===== config.mk =====
export PLATFORM = ihp-sg13g2
export DESIGN_NAME = add_req_arbiter
export DESIGN_NICKNAME = d
export VERILOG_FILES = /design/src/rtl/add_arb_pkg.sv /design/src/rtl/add_rr_pick.sv /design/src/rtl/add_req_arbiter.sv
export SDC_FILE = /design/constraint.sdc
export NUM_CORES = 1
export LEC_CHECK = 0
export ABC_AREA = 1
export BUFFER_PORTS_ARGS = -buffer_cell sg13g2_buf_2
export CAP_MARGIN = 30
export CORE_MARGIN = 35
export CORE_UTILIZATION = 50
export DETAILED_ROUTE_END_ITERATION = 12
export PLACE_DENSITY = 0.84
export SYNTH_ARGS = -nofsm -noshare
export SYNTH_HDL_FRONTEND = slang
export SYNTH_SLANG_ARGS = --single-unit
export TNS_END_PERCENT = 5

===== constraint.sdc =====
create_clock -name clk -period 2.6 [get_ports clk]
set_clock_uncertainty 0.2 [all_clocks]
set_input_delay 0.78 -clock clk [delete_from_list [all_inputs] [get_ports clk]]
set_output_delay 0.78 -clock clk [all_outputs]
set_load 0.005 [all_outputs]

===== src/rtl/add_arb_pkg.sv =====
// Shared types and defaults for the round-robin adder arbiter.
package add_arb_pkg;

  // Arbiter FSM states
  typedef enum logic [1:0] {
    IDLE = 2'd0,
    WAIT = 2'd1,
    RESP = 2'd2
  } state_t;

  localparam int N_REQ_DEF   = 4;
  localparam int DW_DEF      = 4;
  localparam int ADD_LAT_DEF = 1;

  // Bits needed to index n items; never less than one bit
  function automatic int id_width(input int n);
    return (n <= 2) ? 1 : $clog2(n);
  endfunction

endpackage


===== src/rtl/add_rr_pick.sv =====
// Combinational round-robin picker: first set request at or above ptr, wrapping.
module add_rr_pick
  import add_arb_pkg::*;
#(
  parameter int N_REQ = N_REQ_DEF,
  localparam int IDW  = id_width(N_REQ)
) (
  input  logic [N_REQ-1:0] req_valid,
  input  logic [IDW-1:0]   ptr,
  output logic [N_REQ-1:0] gnt,
  output logic [IDW-1:0]   gnt_idx,
  output logic             any_valid
);

  // Scan from the farthest offset down to ptr so the closest set request wins
  always_comb begin
    logic [IDW:0]   pos;
    logic [IDW-1:0] idx;
    gnt_idx   = '0;
    any_valid = 1'b0;
    pos       = '0;
    idx       = '0;
    for (int k = N_REQ - 1; k >= 0; k--) begin
      pos = {1'b0, ptr} + (IDW+1)'(k);
      if (pos >= (IDW+1)'(N_REQ)) begin
        pos = pos - (IDW+1)'(N_REQ);
      end
      idx = pos[IDW-1:0];
      if (req_valid[idx]) begin
        gnt_idx   = idx;
        any_valid = 1'b1;
      end
    end
  end

  genvar gi;
  generate
    for (gi = 0; gi < N_REQ; gi++) begin : g_onehot
      assign gnt[gi] = any_valid && (gnt_idx == IDW'(gi));
    end
  endgenerate

endmodule


===== src/rtl/add_req_arbiter.sv =====
// Round-robin sharing of one external registered adder between N_REQ requesters.
// One operation in flight; result returned with requester ID on a valid/ready channel.
module add_req_arbiter
  import add_arb_pkg::*;
#(
  parameter int N_REQ   = N_REQ_DEF,
  parameter int DW      = DW_DEF,
  parameter int ADD_LAT = ADD_LAT_DEF,
  localparam int IDW    = id_width(N_REQ)
) (
  input  logic                clk,
  input  logic                rst_n,
  input  logic [N_REQ-1:0]    req_valid,
  output logic [N_REQ-1:0]    req_ready,
  input  logic [N_REQ*DW-1:0] req_a,
  input  logic [N_REQ*DW-1:0] req_b,
  output logic [DW-1:0]       add_a,
  output logic [DW-1:0]       add_b,
  input  logic [DW:0]         add_sum,
  output logic                rsp_valid,
  input  logic                rsp_ready,
  output logic [IDW-1:0]      rsp_id,
  output logic [DW:0]         rsp_sum,
  output logic                busy
);

  // Counter must hold ADD_LAT itself
  localparam int CW = id_width(ADD_LAT + 1);

  state_t           state;
  logic [IDW-1:0]   ptr;
  logic [CW-1:0]    cnt;
  logic [N_REQ-1:0] gnt;
  logic [IDW-1:0]   gnt_idx;
  logic             any_valid;
  logic [DW-1:0]    sel_a;
  logic [DW-1:0]    sel_b;
  logic [IDW-1:0]   ptr_next;

  add_rr_pick #(
    .N_REQ(N_REQ)
  ) u_pick (
    .req_valid(req_valid),
    .ptr      (ptr),
    .gnt      (gnt),
    .gnt_idx  (gnt_idx),
    .any_valid(any_valid)
  );

  // Grants only exist in IDLE and never while reset is asserted
  assign req_ready = (rst_n && (state == IDLE)) ? gnt : '0;

  assign sel_a    = req_a[int'(gnt_idx)*DW +: DW];
  assign sel_b    = req_b[int'(gnt_idx)*DW +: DW];
  assign ptr_next = (gnt_idx == IDW'(N_REQ - 1)) ? '0 : gnt_idx + 1'b1;

  // Arbiter FSM with registered operand, response and busy outputs
  always_ff @(posedge clk or negedge rst_n) begin
    if (!rst_n) begin
      state     <= IDLE;
      ptr       <= '0;
      cnt       <= '0;
      add_a     <= '0;
      add_b     <= '0;
      rsp_valid <= 1'b0;
      rsp_id    <= '0;
      rsp_sum   <= '0;
      busy      <= 1'b0;
    end else begin
      case (state)
        IDLE: begin
          if (any_valid) begin
            add_a  <= sel_a;
            add_b  <= sel_b;
            rsp_id <= gnt_idx;
            cnt    <= CW'(ADD_LAT);
            ptr    <= ptr_next;
            busy   <= 1'b1;
            state  <= WAIT;
          end
        end
        WAIT: begin
          if (cnt != '0) begin
            cnt <= cnt - 1'b1;
          end else begin
            rsp_sum   <= add_sum;
            rsp_valid <= 1'b1;
            state     <= RESP;
          end
        end
        RESP: begin
          if (rsp_ready) begin
            rsp_valid <= 1'b0;
            busy      <= 1'b0;
            state     <= IDLE;
          end
        end
        default: begin
          state <= IDLE;
          busy  <= 1'b0;
        end
      endcase
    end
  end

endmodule


===== ihp-sg13g2_excerpts/config.mk =====
# Excerpt of ihp-sg13g2/config.mk
# A value set with ?= is a default, which the design's own settings replace.
export DONT_USE_CELLS += \
sg13g2_lgcp_1 \
sg13g2_sighold \
sg13g2_slgcp_1 \
sg13g2_dfrbp_2
export IO_PLACER_V ?= Metal2
export IO_PLACER_H ?= Metal3
export MIN_ROUTING_LAYER    ?= Metal2
export MAX_ROUTING_LAYER    ?= Metal5

===== ihp-sg13g2_excerpts/tech.lef =====
# Excerpt of ihp-sg13g2/lef/sg13g2_tech.lef
LAYER Metal1
  TYPE ROUTING ;
  DIRECTION HORIZONTAL ;
  PITCH 0.42 ;
  WIDTH 0.16 ;
END Metal1
LAYER Metal2
  TYPE ROUTING ;
  DIRECTION VERTICAL ;
  PITCH 0.48 ;
  WIDTH 0.20 ;
END Metal2
LAYER Metal3
  TYPE ROUTING ;
  DIRECTION HORIZONTAL ;
  PITCH 0.42 ;
  WIDTH 0.20 ;
END Metal3
LAYER Metal4
  TYPE ROUTING ;
  DIRECTION VERTICAL ;
  PITCH 0.48 ;
  WIDTH 0.20 ;
END Metal4
LAYER Metal5
  TYPE ROUTING ;
  DIRECTION HORIZONTAL ;
  PITCH 0.42 ;
  WIDTH 0.20 ;
END Metal5
# Excerpt of ihp-sg13g2/lef/sg13g2_stdcell.lef
SITE CoreSite
  CLASS CORE ;
  SIZE 0.48 BY 3.78 ;
END CoreSite

===== ihp-sg13g2_excerpts/setRC.tcl =====
# Excerpt of ihp-sg13g2/setRC.tcl
# kohm/um and pF/um, for estimates until the routed wires are extracted.
set_layer_rc -layer Metal2 -resistance 2.53519E-03 -capacitance 1.69121E-04
set_layer_rc -layer Metal3 -resistance 1.54329E-03 -capacitance 1.82832E-04
set_layer_rc -layer Metal4 -resistance 6.31424E-04 -capacitance 1.66454E-04
set_layer_rc -layer Metal5 -resistance 6.84051E-04 -capacitance 8.57431E-05
set_wire_rc -signal -resistance 2.07259E-03 -capacitance 1.73072E-04
set_wire_rc -clock -resistance 2.48603E-03 -capacitance 1.44812E-04

===== ihp-sg13g2_excerpts/cells.lib =====
/* Excerpt of the cell library that the flow read, with its values unchanged. It holds, for a
   selection of cell families, the type with the most total area after synthesis of the first run.
   Some cells of the worst setup path after layout of the first run are included. Delay tables are
   given for some arcs of that path. Further tables are examples, with their first few index points
   only. Other cells, attributes and tables are omitted. */
/* ihp-sg13g2/lib/sg13g2_stdcell_typ_1p20V_25C.lib */
library (sg13g2_stdcell_typ_1p20V_25C) {
  delay_model : table_lookup;
  capacitive_load_unit (1,pf);
  leakage_power_unit : "1pW";
  time_unit : "1ns";
  voltage_unit : "1V";
  input_threshold_pct_fall : 50;
  input_threshold_pct_rise : 50;
  nom_temperature : 25;
  nom_voltage : 1.2;
  output_threshold_pct_fall : 50;
  output_threshold_pct_rise : 50;
  slew_lower_threshold_pct_fall : 20;
  slew_lower_threshold_pct_rise : 20;
  slew_upper_threshold_pct_fall : 80;
  slew_upper_threshold_pct_rise : 80;
  operating_conditions (sg13g2_stdcell_typ_1p20V_25C) {
    process : 1;
    temperature : 25;
    voltage : 1.2;
  }
  power_lut_template (POWER_7x7ds1) {
    variable_1 : input_transition_time;
    variable_2 : total_output_net_capacitance;
  }
  lu_table_template (TIMING_DELAY_7x7ds1) {
    variable_1 : input_net_transition;
    variable_2 : total_output_net_capacitance;
  }
  power_lut_template (passive_POWER_7x1ds1) {
    variable_1 : input_transition_time;
  }
  cell (sg13g2_dfrbpq_1) {
    area : 48.9888;
    cell_leakage_power : 510.516;
    pin (Q) {
      direction : "output";
      function : "IQ";
      max_capacitance : 0.3;
    }
    pin (CLK) {
      direction : "input";
      capacitance : 0.00276968;
      rise_capacitance : 0.00296935;
      fall_capacitance : 0.00253673;
      internal_power () {
        rise_power (passive_POWER_7x1ds1) {
          index_1 ("0.0186, 0.0966");
          values ( \
            "0.0110468, 0.0106605" \
          );
        }
      }
    }
    pin (D) {
      direction : "input";
      capacitance : 0.00141962;
      rise_capacitance : 0.00140953;
      fall_capacitance : 0.00142972;
    }
    pin (RESET_B) {
      direction : "input";
      capacitance : 0.00508666;
      rise_capacitance : 0.00509659;
      fall_capacitance : 0.00507838;
    }
    ff (IQ,IQN) {
      clear : "RESET_B'";
      clocked_on : "CLK";
      next_state : "D";
    }
  }
  cell (sg13g2_mux2_1) {
    area : 18.144;
    cell_leakage_power : 246.339;
    pin (X) {
      direction : "output";
      function : "(!S*A0)+(S*A1)";
      max_capacitance : 0.3;
    }
    pin (A0) {
      direction : "input";
      capacitance : 0.00278055;
      rise_capacitance : 0.00282301;
      fall_capacitance : 0.00273808;
    }
    pin (A1) {
      direction : "input";
      capacitance : 0.00288461;
      rise_capacitance : 0.0029269;
      fall_capacitance : 0.00284232;
    }
    pin (S) {
      direction : "input";
      capacitance : 0.00505031;
      rise_capacitance : 0.00509659;
      fall_capacitance : 0.00500403;
    }
  }
  cell (sg13g2_nand2_1) {
    area : 7.2576;
    cell_leakage_power : 81.2456;
    pin (Y) {
      direction : "output";
      function : "!(A*B)";
      max_capacitance : 0.3;
      internal_power () {
        related_pin : "B";
        rise_power (POWER_7x7ds1) {
          index_1 ("0.0186, 0.0966");
          index_2 ("0.001, 0.0234, 0.039");
          values ( \
            "0.00191815, 0.00206323, 0.00203896", \
            "0.00176814, 0.00192937, 0.00193448" \
          );
        }
      }
    }
    pin (A) {
      direction : "input";
      capacitance : 0.00288593;
      rise_capacitance : 0.00292764;
      fall_capacitance : 0.00284422;
    }
    pin (B) {
      direction : "input";
      capacitance : 0.00297812;
      rise_capacitance : 0.00309603;
      fall_capacitance : 0.0028602;
    }
  }
  cell (sg13g2_nand2_2) {
    area : 10.8864;
    pin (Y) {
      direction : "output";
      function : "!(A*B)";
      max_capacitance : 0.6;
      timing () {
        related_pin : "B";
        timing_sense : negative_unate;
        timing_type : combinational;
        cell_fall (TIMING_DELAY_7x7ds1) {
          index_1 ("0.0186, 0.0966, 0.174, 0.3294, 0.6408, 1.263, 2.5074");
          index_2 ("0.001, 0.0468, 0.078, 0.1296, 0.216, 0.36, 0.6");
          values ( \
            "0.0335398, 0.133185, 0.199677, 0.309473, 0.493418, 0.799786, 1.31017", \
            "0.0573555, 0.170153, 0.237361, 0.347459, 0.53152, 0.838136, 1.34871", \
            "0.0707263, 0.201703, 0.271956, 0.383336, 0.567648, 0.874229, 1.38559", \
            "0.0874377, 0.253501, 0.332187, 0.450887, 0.638709, 0.946017, 1.45676", \
            "0.109149, 0.33448, 0.431088, 0.567201, 0.771483, 1.08904, 1.60204", \
            "0.141235, 0.454795, 0.580609, 0.752435, 0.993675, 1.34648, 1.8855", \
            "0.190172, 0.620193, 0.797667, 1.02807, 1.33693, 1.76615, 2.37824" \
          );
        }
      }
    }
    pin (A) {
      direction : "input";
      capacitance : 0.00559162;
      rise_capacitance : 0.00568422;
      fall_capacitance : 0.00549903;
    }
    pin (B) {
      direction : "input";
      capacitance : 0.00571313;
      rise_capacitance : 0.00595231;
      fall_capacitance : 0.00547395;
    }
  }
  cell (sg13g2_nor2_1) {
    area : 7.2576;
    cell_leakage_power : 82.9235;
    pin (Y) {
      direction : "output";
      function : "!(A+B)";
      max_capacitance : 0.3;
      timing () {
        related_pin : "B";
        timing_sense : negative_unate;
        timing_type : combinational;
        cell_rise (TIMING_DELAY_7x7ds1) {
          index_1 ("0.0186, 0.0966, 0.174, 0.3294, 0.6408, 1.263, 2.5074");
          index_2 ("0.001, 0.0234, 0.039, 0.0648, 0.108, 0.18, 0.3");
          values ( \
            "0.0354437, 0.167884, 0.257977, 0.406183, 0.654438, 1.06774, 1.75696", \
            "0.0583183, 0.203188, 0.293381, 0.442158, 0.690831, 1.10461, 1.79402", \
            "0.0706742, 0.236449, 0.327929, 0.476635, 0.725244, 1.14, 1.82824", \
            "0.0875366, 0.294866, 0.395804, 0.54924, 0.798443, 1.21217, 1.90141", \
            "0.110238, 0.382659, 0.507416, 0.682432, 0.944948, 1.36212, 2.05097", \
            "0.139966, 0.503209, 0.664244, 0.885028, 1.19355, 1.64636, 2.34522", \
            "0.178398, 0.659607, 0.878351, 1.16965, 1.5666, 2.11326, 2.89652" \
          );
        }
      }
    }
    pin (A) {
      direction : "input";
      capacitance : 0.00304068;
      rise_capacitance : 0.00301218;
      fall_capacitance : 0.00306918;
    }
    pin (B) {
      direction : "input";
      capacitance : 0.00291906;
      rise_capacitance : 0.00299277;
      fall_capacitance : 0.00284534;
    }
  }
}

# The excerpt's cells in the synthesized netlist of the first run
# synth_cells_by_type
cell_type	count	area_um2
dfrbpq_1	22	1077.8
nand2_1	32	232.2
nor2_1	26	188.7
mux2_1	5	90.7
nand2_2	8	87.1
types not in the excerpt (25)	94	916.3
all cells	187	2592.8

# Slew, load and delay along the final worst setup path of the first run
# Loads are pin plus wire capacitance. Wire resistance can move a delay away from a plain table lookup.
# layout_path_start
path_kind	input port to output port
input_arrival_ns	0.7800
# layout_path_arcs
cell_type	pins	edge_in_out	input_wire_delay_ns	input_transition_ns	fanout	load_cap_pF	arc_delay_ns	out_arrival_ns
buf_2	A -> X	rise -> rise	0.0001	0.0001	2	0.0119	0.0637	0.8438
inv_1	A -> Y	rise -> fall	0.0001	0.0341	1	0.0034	0.0298	0.8737
nand2_1	A -> Y	fall -> rise	0.0000	0.0195	1	0.0067	0.0393	0.9130
nand2_2	B -> Y	rise -> fall	0.0001	0.0681	2	0.0099	0.0696	0.9827
and2_1	B -> X	fall -> fall	0.0001	0.0444	2	0.0113	0.0994	1.0822
nor2_1	B -> Y	fall -> rise	0.0001	0.0447	1	0.0040	0.0612	1.1435
nand3_1	C -> Y	rise -> fall	0.0000	0.0545	2	0.0121	0.1372	1.2808
nand2_2	A -> Y	fall -> rise	0.0002	0.1208	5	0.0235	0.0898	1.3708
nand2_1	A -> Y	rise -> fall	0.0001	0.0735	2	0.0101	0.0897	1.4606
nor2_1	B -> Y	fall -> rise	0.0001	0.0749	1	0.0059	0.0828	1.5435
buf_2	A -> X	rise -> rise	0.0001	0.0794	1	0.0139	0.1051	1.6487
# layout_capture
t_arrival_ns	1.6490
required_ns	1.6200
slack_ns	-0.0290

==> flow_metrics.tcl, run 1 <==
set metrics [dict create \
    status "finished with violations" \
    violations "setup timing" \
    n_antenna_cell 0 \
    die-area_um2 20200 \
    cts-buffers-inserted 5 \
    htreeDepth 2 \
    detail_route.vias_per_cell 5.36 \
    pin_count 65 \
    crit_path_start_kind "primary input" \
    synth_top_area_share_pct 41.6 \
    ys_types 30 \
    syn_avg_cell_area_um2 13.9 \
    maxSlewHeadroom_pct 90.2 \
    min_from "rsp_valid" \
    grt_overflow 0 \
    clockBufferDepth 2 \
    rr_worst_depth 21 \
    fin_ws_ps -29.0 \
    place_congestion 0.564 \
    cts.sinks 22 \
    ys_warn_count 1 \
    start_util_pct 53.3 \
    worst_hold_path_type "reg -> reg" \
    route.detailed.wl_per_inst_um 26.2 \
    drv_fanout 0 \
    post-route-period-util_pct 101 \
    area_growth_pct 36.3 \
    drt-total-wl_um 7510 \
    synth.ff_latch_count 22 \
    rsz0062_at_grt "true" \
    yosysMostFrequentCell "nand2_1" \
    clk_latency_ps 200 \
    synth_cells 187 \
    r2r-end "add_a[0]" \
    clockRootBuffer "buf_4" \
    dpl-instance-area_um2 3220 \
    dp_hpwl_um 6080 \
    hold_viol 0 \
    drv_slew 0 \
    cp_max_fo 5 \
    antenna_found_initial 0 \
    synthTopCellsByCount "nand2_1, nor2_1, nand3_1" \
    utilization_pct 72.6 \
    drv_cap 0 \
    synth_area_leaders "dfrbpq_1, nand2_1, nand3_1" \
    grt_use_total_pct 4.87 \
    firstDrtPassIters 4 \
    fp.dieH_um 142 \
    postCtsHoldBufs 0 \
    fmax_ghz 0.380 \
    worstMarginPinSlew_ps 247 \
    holdPathEnd "rsp_valid" \
    yosys.area.top_type "dfrbpq_1" \
    path_clk_slew_ps 50 \
    rows 18 \
    syn_area_um2 2590 \
    nWellTaps 0 \
    drive_gt1_share_pct 38.7 \
    reg2reg_from "ptr[0]" \
    layout_min_cycle_time_ps 2630 \
    end_kind "output pin" \
    grt_pass1_vias 1485 \
    fin_area_um2 3530 \
    dr.first_iter.drc_count 81 \
    syn_nets 231 \
    vias 1538 \
    crit_arrival_ps 1650 \
    dieWidth_um 142 \
    finish.net_count 331 \
    worstSetupPathType "in -> out" \
    grt_pass1_wl_um 10400 \
    coreArea_um2 4870 \
    ant_nets 0 \
    synth-seq-area-share_pct 41.6 \
    setup-violations-final 2 \
    holdPathStages 2 \
    port_buffers 64 \
    synth_flop_cell "dfrbpq_1" \
    regToRegSetupSlack_ps 300 \
    cts_tree "done" \
    drc 0 \
    grt_max_degree 9 \
    hold_ws_ps 107 \
    crit_required_ps 1620 \
]
registers in the layout, summed over array words and instances, names as in the netlist:
name,flops
add_a,4
add_b,4
busy,1
cnt,1
ptr,2
rsp_id,2
rsp_sum,5
rsp_valid,1
state,2
final cells by class:
cell class                 count  area, um^2
fill                         250        1330
clock buffer                   5        72.6
timing repair buffer          99         891
clock inverter                 2        10.9
inverter                      19         140
multi-input combinational    140        1340
sequential                    22        1080
metrics by stage:
stage	setup TNS, ps	worst slack (ps)	cells
after floorplan	0	101	187
after global placement	-38.7	-33.4	266
after detailed placement	-87.5	-54.6	266
after CTS	-66.2	-29.8	286
after global routing	-325	-103	287
final	-53.0	-29.0	287
placed cells by master (no fill, tap or decap):
master    synthesis  final
buf_2             3     65
buf_1             1     32
nor2_1           26     24
nand2_1          32     23
nand3_1          23     23
dfrbpq_1         22     22
nand2_2           8     17
inv_1            16     15
nor2_2            9     11
nor2b_1           8      8
a21oi_1           7      7
mux2_1            5      5
buf_4             0      5
o21ai_1           4      4
inv_2             1      3
nor3_1            5      3
nor3_2            1      3
inv_8             1      2
a21o_1            2      2
nand3b_1          2      2
xor2_1            1      1
xnor2_1           1      1
a21oi_2           1      1
and2_1            1      1
inv_4             1      1
nand4_1           1      1
nand2b_1          1      1
and3_1            1      1
nor2b_2           1      1
buf_16            1      1
buf_8             1      1
worst max-delay path by stage:
stage	start	endpoint	slack, ps	cells past startpoint
after floorplan	req_valid[2]	req_ready[0]	100	11
after global placement	req_valid[3]	req_ready[2]	-30	10
after detailed placement	req_valid[0]	req_ready[0]	-50	14
after CTS	req_valid[3]	req_ready[2]	-30	10
after global routing	req_valid[1]	req_ready[0]	-100	12
final	req_valid[0]	req_ready[3]	-30	11
routing by layer:
metal	vias to the layer above	share of wire [%]	wire, um	track usage (%)
Metal1	815	-	-	-
Metal3	28	47	3500	8.53
Metal4	0	1.6	119	0
Metal2	695	52	3890	11.2
Metal5	-	0	0	0
kinds of logic (layout without fill, tap and decap cells):
group,after synthesis,count (layout),share of synthesized area [%]
compound gates,14,14,5.39
mux,5,5,3.50
xor+xnor,2,2,1.12
simple gates,119,119,39.7
flops,22,22,41.6
buf+inv,25,125,8.75
worst max-delay path, cell delays in order:
cell	delay, ps
buf_2	60
inv_1	30
nand2_1	40
nand2_2	70
and2_1	100
nor2_1	60
nand3_1	140
nand2_2	90
nand2_1	90
nor2_1	80
buf_2	110
timing repair:
item                                    in CTS  in global routing
endpoints found under the setup margin       4                 10
gates resized for setup                      2                 21
setup buffers                               13                  4
pin swaps                                    4                  9
Power of run 1 is not shown: default switching activity piles up to over one toggle a cycle in this logic, so the estimate is an artifact.
==> run 2: changes to the inputs <==
Settings changed: SKIP_LAST_GASP set to 1.
==> flow_metrics.tcl, run 2 (synthesized netlist as in run 1, its figures left out) <==
set metrics [dict create \
    maxUsedRoutingLayer "Metal4" \
    die-area_um2 20200 \
    end_kind "output pin" \
    drv_slew 0 \
    clockBufferDepth 2 \
    grt_pass1_wl_um 10400 \
    holdPathEnd "rsp_id[1]" \
    detail_route.vias_per_cell 5.36 \
    rows 18 \
    min_from "rsp_id[1]" \
    layout_min_cycle_time_ps 2640 \
    rr_worst_depth 21 \
    drv_cap 0 \
    largest_reg_flops 5 \
    status "finished with violations" \
    cp-startpoint "req_valid[2]" \
    drive_gt1_share_pct 39.0 \
    place_congestion 0.564 \
    final_common_cell "buf_2" \
    finish.net_count 331 \
    dieWidth_um 142 \
    cts_tree "done" \
    port_buffers 64 \
    setup-violations-final 2 \
    vias 1538 \
    area_growth_pct 36.5 \
    holdPathStages 2 \
    drv_fanout 0 \
    crit_path_start_kind "primary input" \
    dpl_worst_slack_ps -54.6 \
    final_cell_mix "buf_2, buf_1, nor2_1" \
    wl_metal4_um 117 \
    grt_overflow 0 \
    clk_latency_ps 200 \
    antenna_found_initial 0 \
    dr.first_iter.drc_count 91 \
    grt_max_degree 9 \
    fin_ws_ps -43.9 \
    clockRootBuffer "buf_4" \
    worstSetupPathType "in -> out" \
    worst_hold_path_type "reg -> reg" \
    drc 0 \
    cts-buffers-inserted 5 \
    regArea_um2 1080 \
    cts.sinks 22 \
    route.detailed.wl_per_inst_um 26.1 \
    dp_hpwl_um 6080 \
    post-route-period-util_pct 102 \
    fillers 246 \
    drt-total-wl_um 7500 \
    hold_viol 0 \
    path_clk_slew_ps 40 \
    r2r-end "add_a[0]" \
    n_antenna_cell 0 \
    regToRegSetupSlack_ps 240 \
    multi_input_comb_area_um2 1350 \
    pin_count 65 \
    coreArea_um2 4870 \
    worstMarginPinSlew_ps 259 \
    reg2reg_from "ptr[0]" \
    maxSlewHeadroom_pct 89.7 \
    metal3WireLength_um 3500 \
    nWellTaps 0 \
    grt_pass1_vias 1485 \
    ant_nets 0 \
    wl_metal2_um 3880 \
    reg_top3 "rsp_sum x5, add_a x4, add_b x4" \
    firstDrtPassIters 4 \
    rsz0062_at_grt "true" \
    cp_max_fo 5 \
    violations "setup timing" \
    largest_register "rsp_sum" \
    crit_arrival_ps 1660 \
    hold_ws_ps 107 \
    grt_use_total_pct 4.87 \
    utilization_pct 72.7 \
    start_util_pct 53.3 \
    crit_required_ps 1620 \
    fmax_ghz 0.378 \
    fp.dieH_um 142 \
    htreeDepth 2 \
]
-- run 2: worst max-delay path by stage --
stage | to | depth (start not counted)
after floorplan | req_ready[0] | 11
after global placement | req_ready[2] | 10
after detailed placement | req_ready[0] | 14
after CTS | req_ready[2] | 10
after global routing | req_ready[0] | 12
final | req_ready[0] | 12
-- run 2: worst max-delay path, stage by stage --
cell and delay [ps]:
buf_16 50, nor2_2 30, nor2_2 100, nand2_1 80, nand2_1 50, nand2_2 60
nand3_1 70, nand2_2 100, nor2_2 100, inv_2 50, nor3_2 80, buf_2 100
-- run 2: what timing repair did --
action	4_1_cts	5_1_grt
setup buffers	13	4
hold buffers	0	0
endpoints found under the setup margin	4	10
resized for setup	2	22
pin swaps	3	11
-- run 2: area by class of cell --
| class | instances | share of cell area (%) |
|---|---|---|
| multi-input combinational | 140 | 38.1 |
| sequential | 22 | 30.4 |
| timing repair buffer | 99 | 25.1 |
| inverter | 19 | 4.00 |
| clock buffer | 5 | 2.05 |
| clock inverter | 2 | 0.308 |
-- run 2: through the flow --
stage	instance area [um^2]	setup TNS, ps	cells
detailed placement	3220	-87.5	266
global route	3540	-523	287
CTS	3410	-71.8	286
floorplan	2590	0	187
global placement	3220	-38.7	266
finish	3540	-49.4	287
-- run 2: routing by layer --
layer / up-vias / global-route usage, %
Metal5: - / 0
Metal4: 0 / 0
Metal3: 34 / 8.53
Metal2: 689 / 11.2
Metal1: 815 / -
Power of run 2 is left out for the same reason.
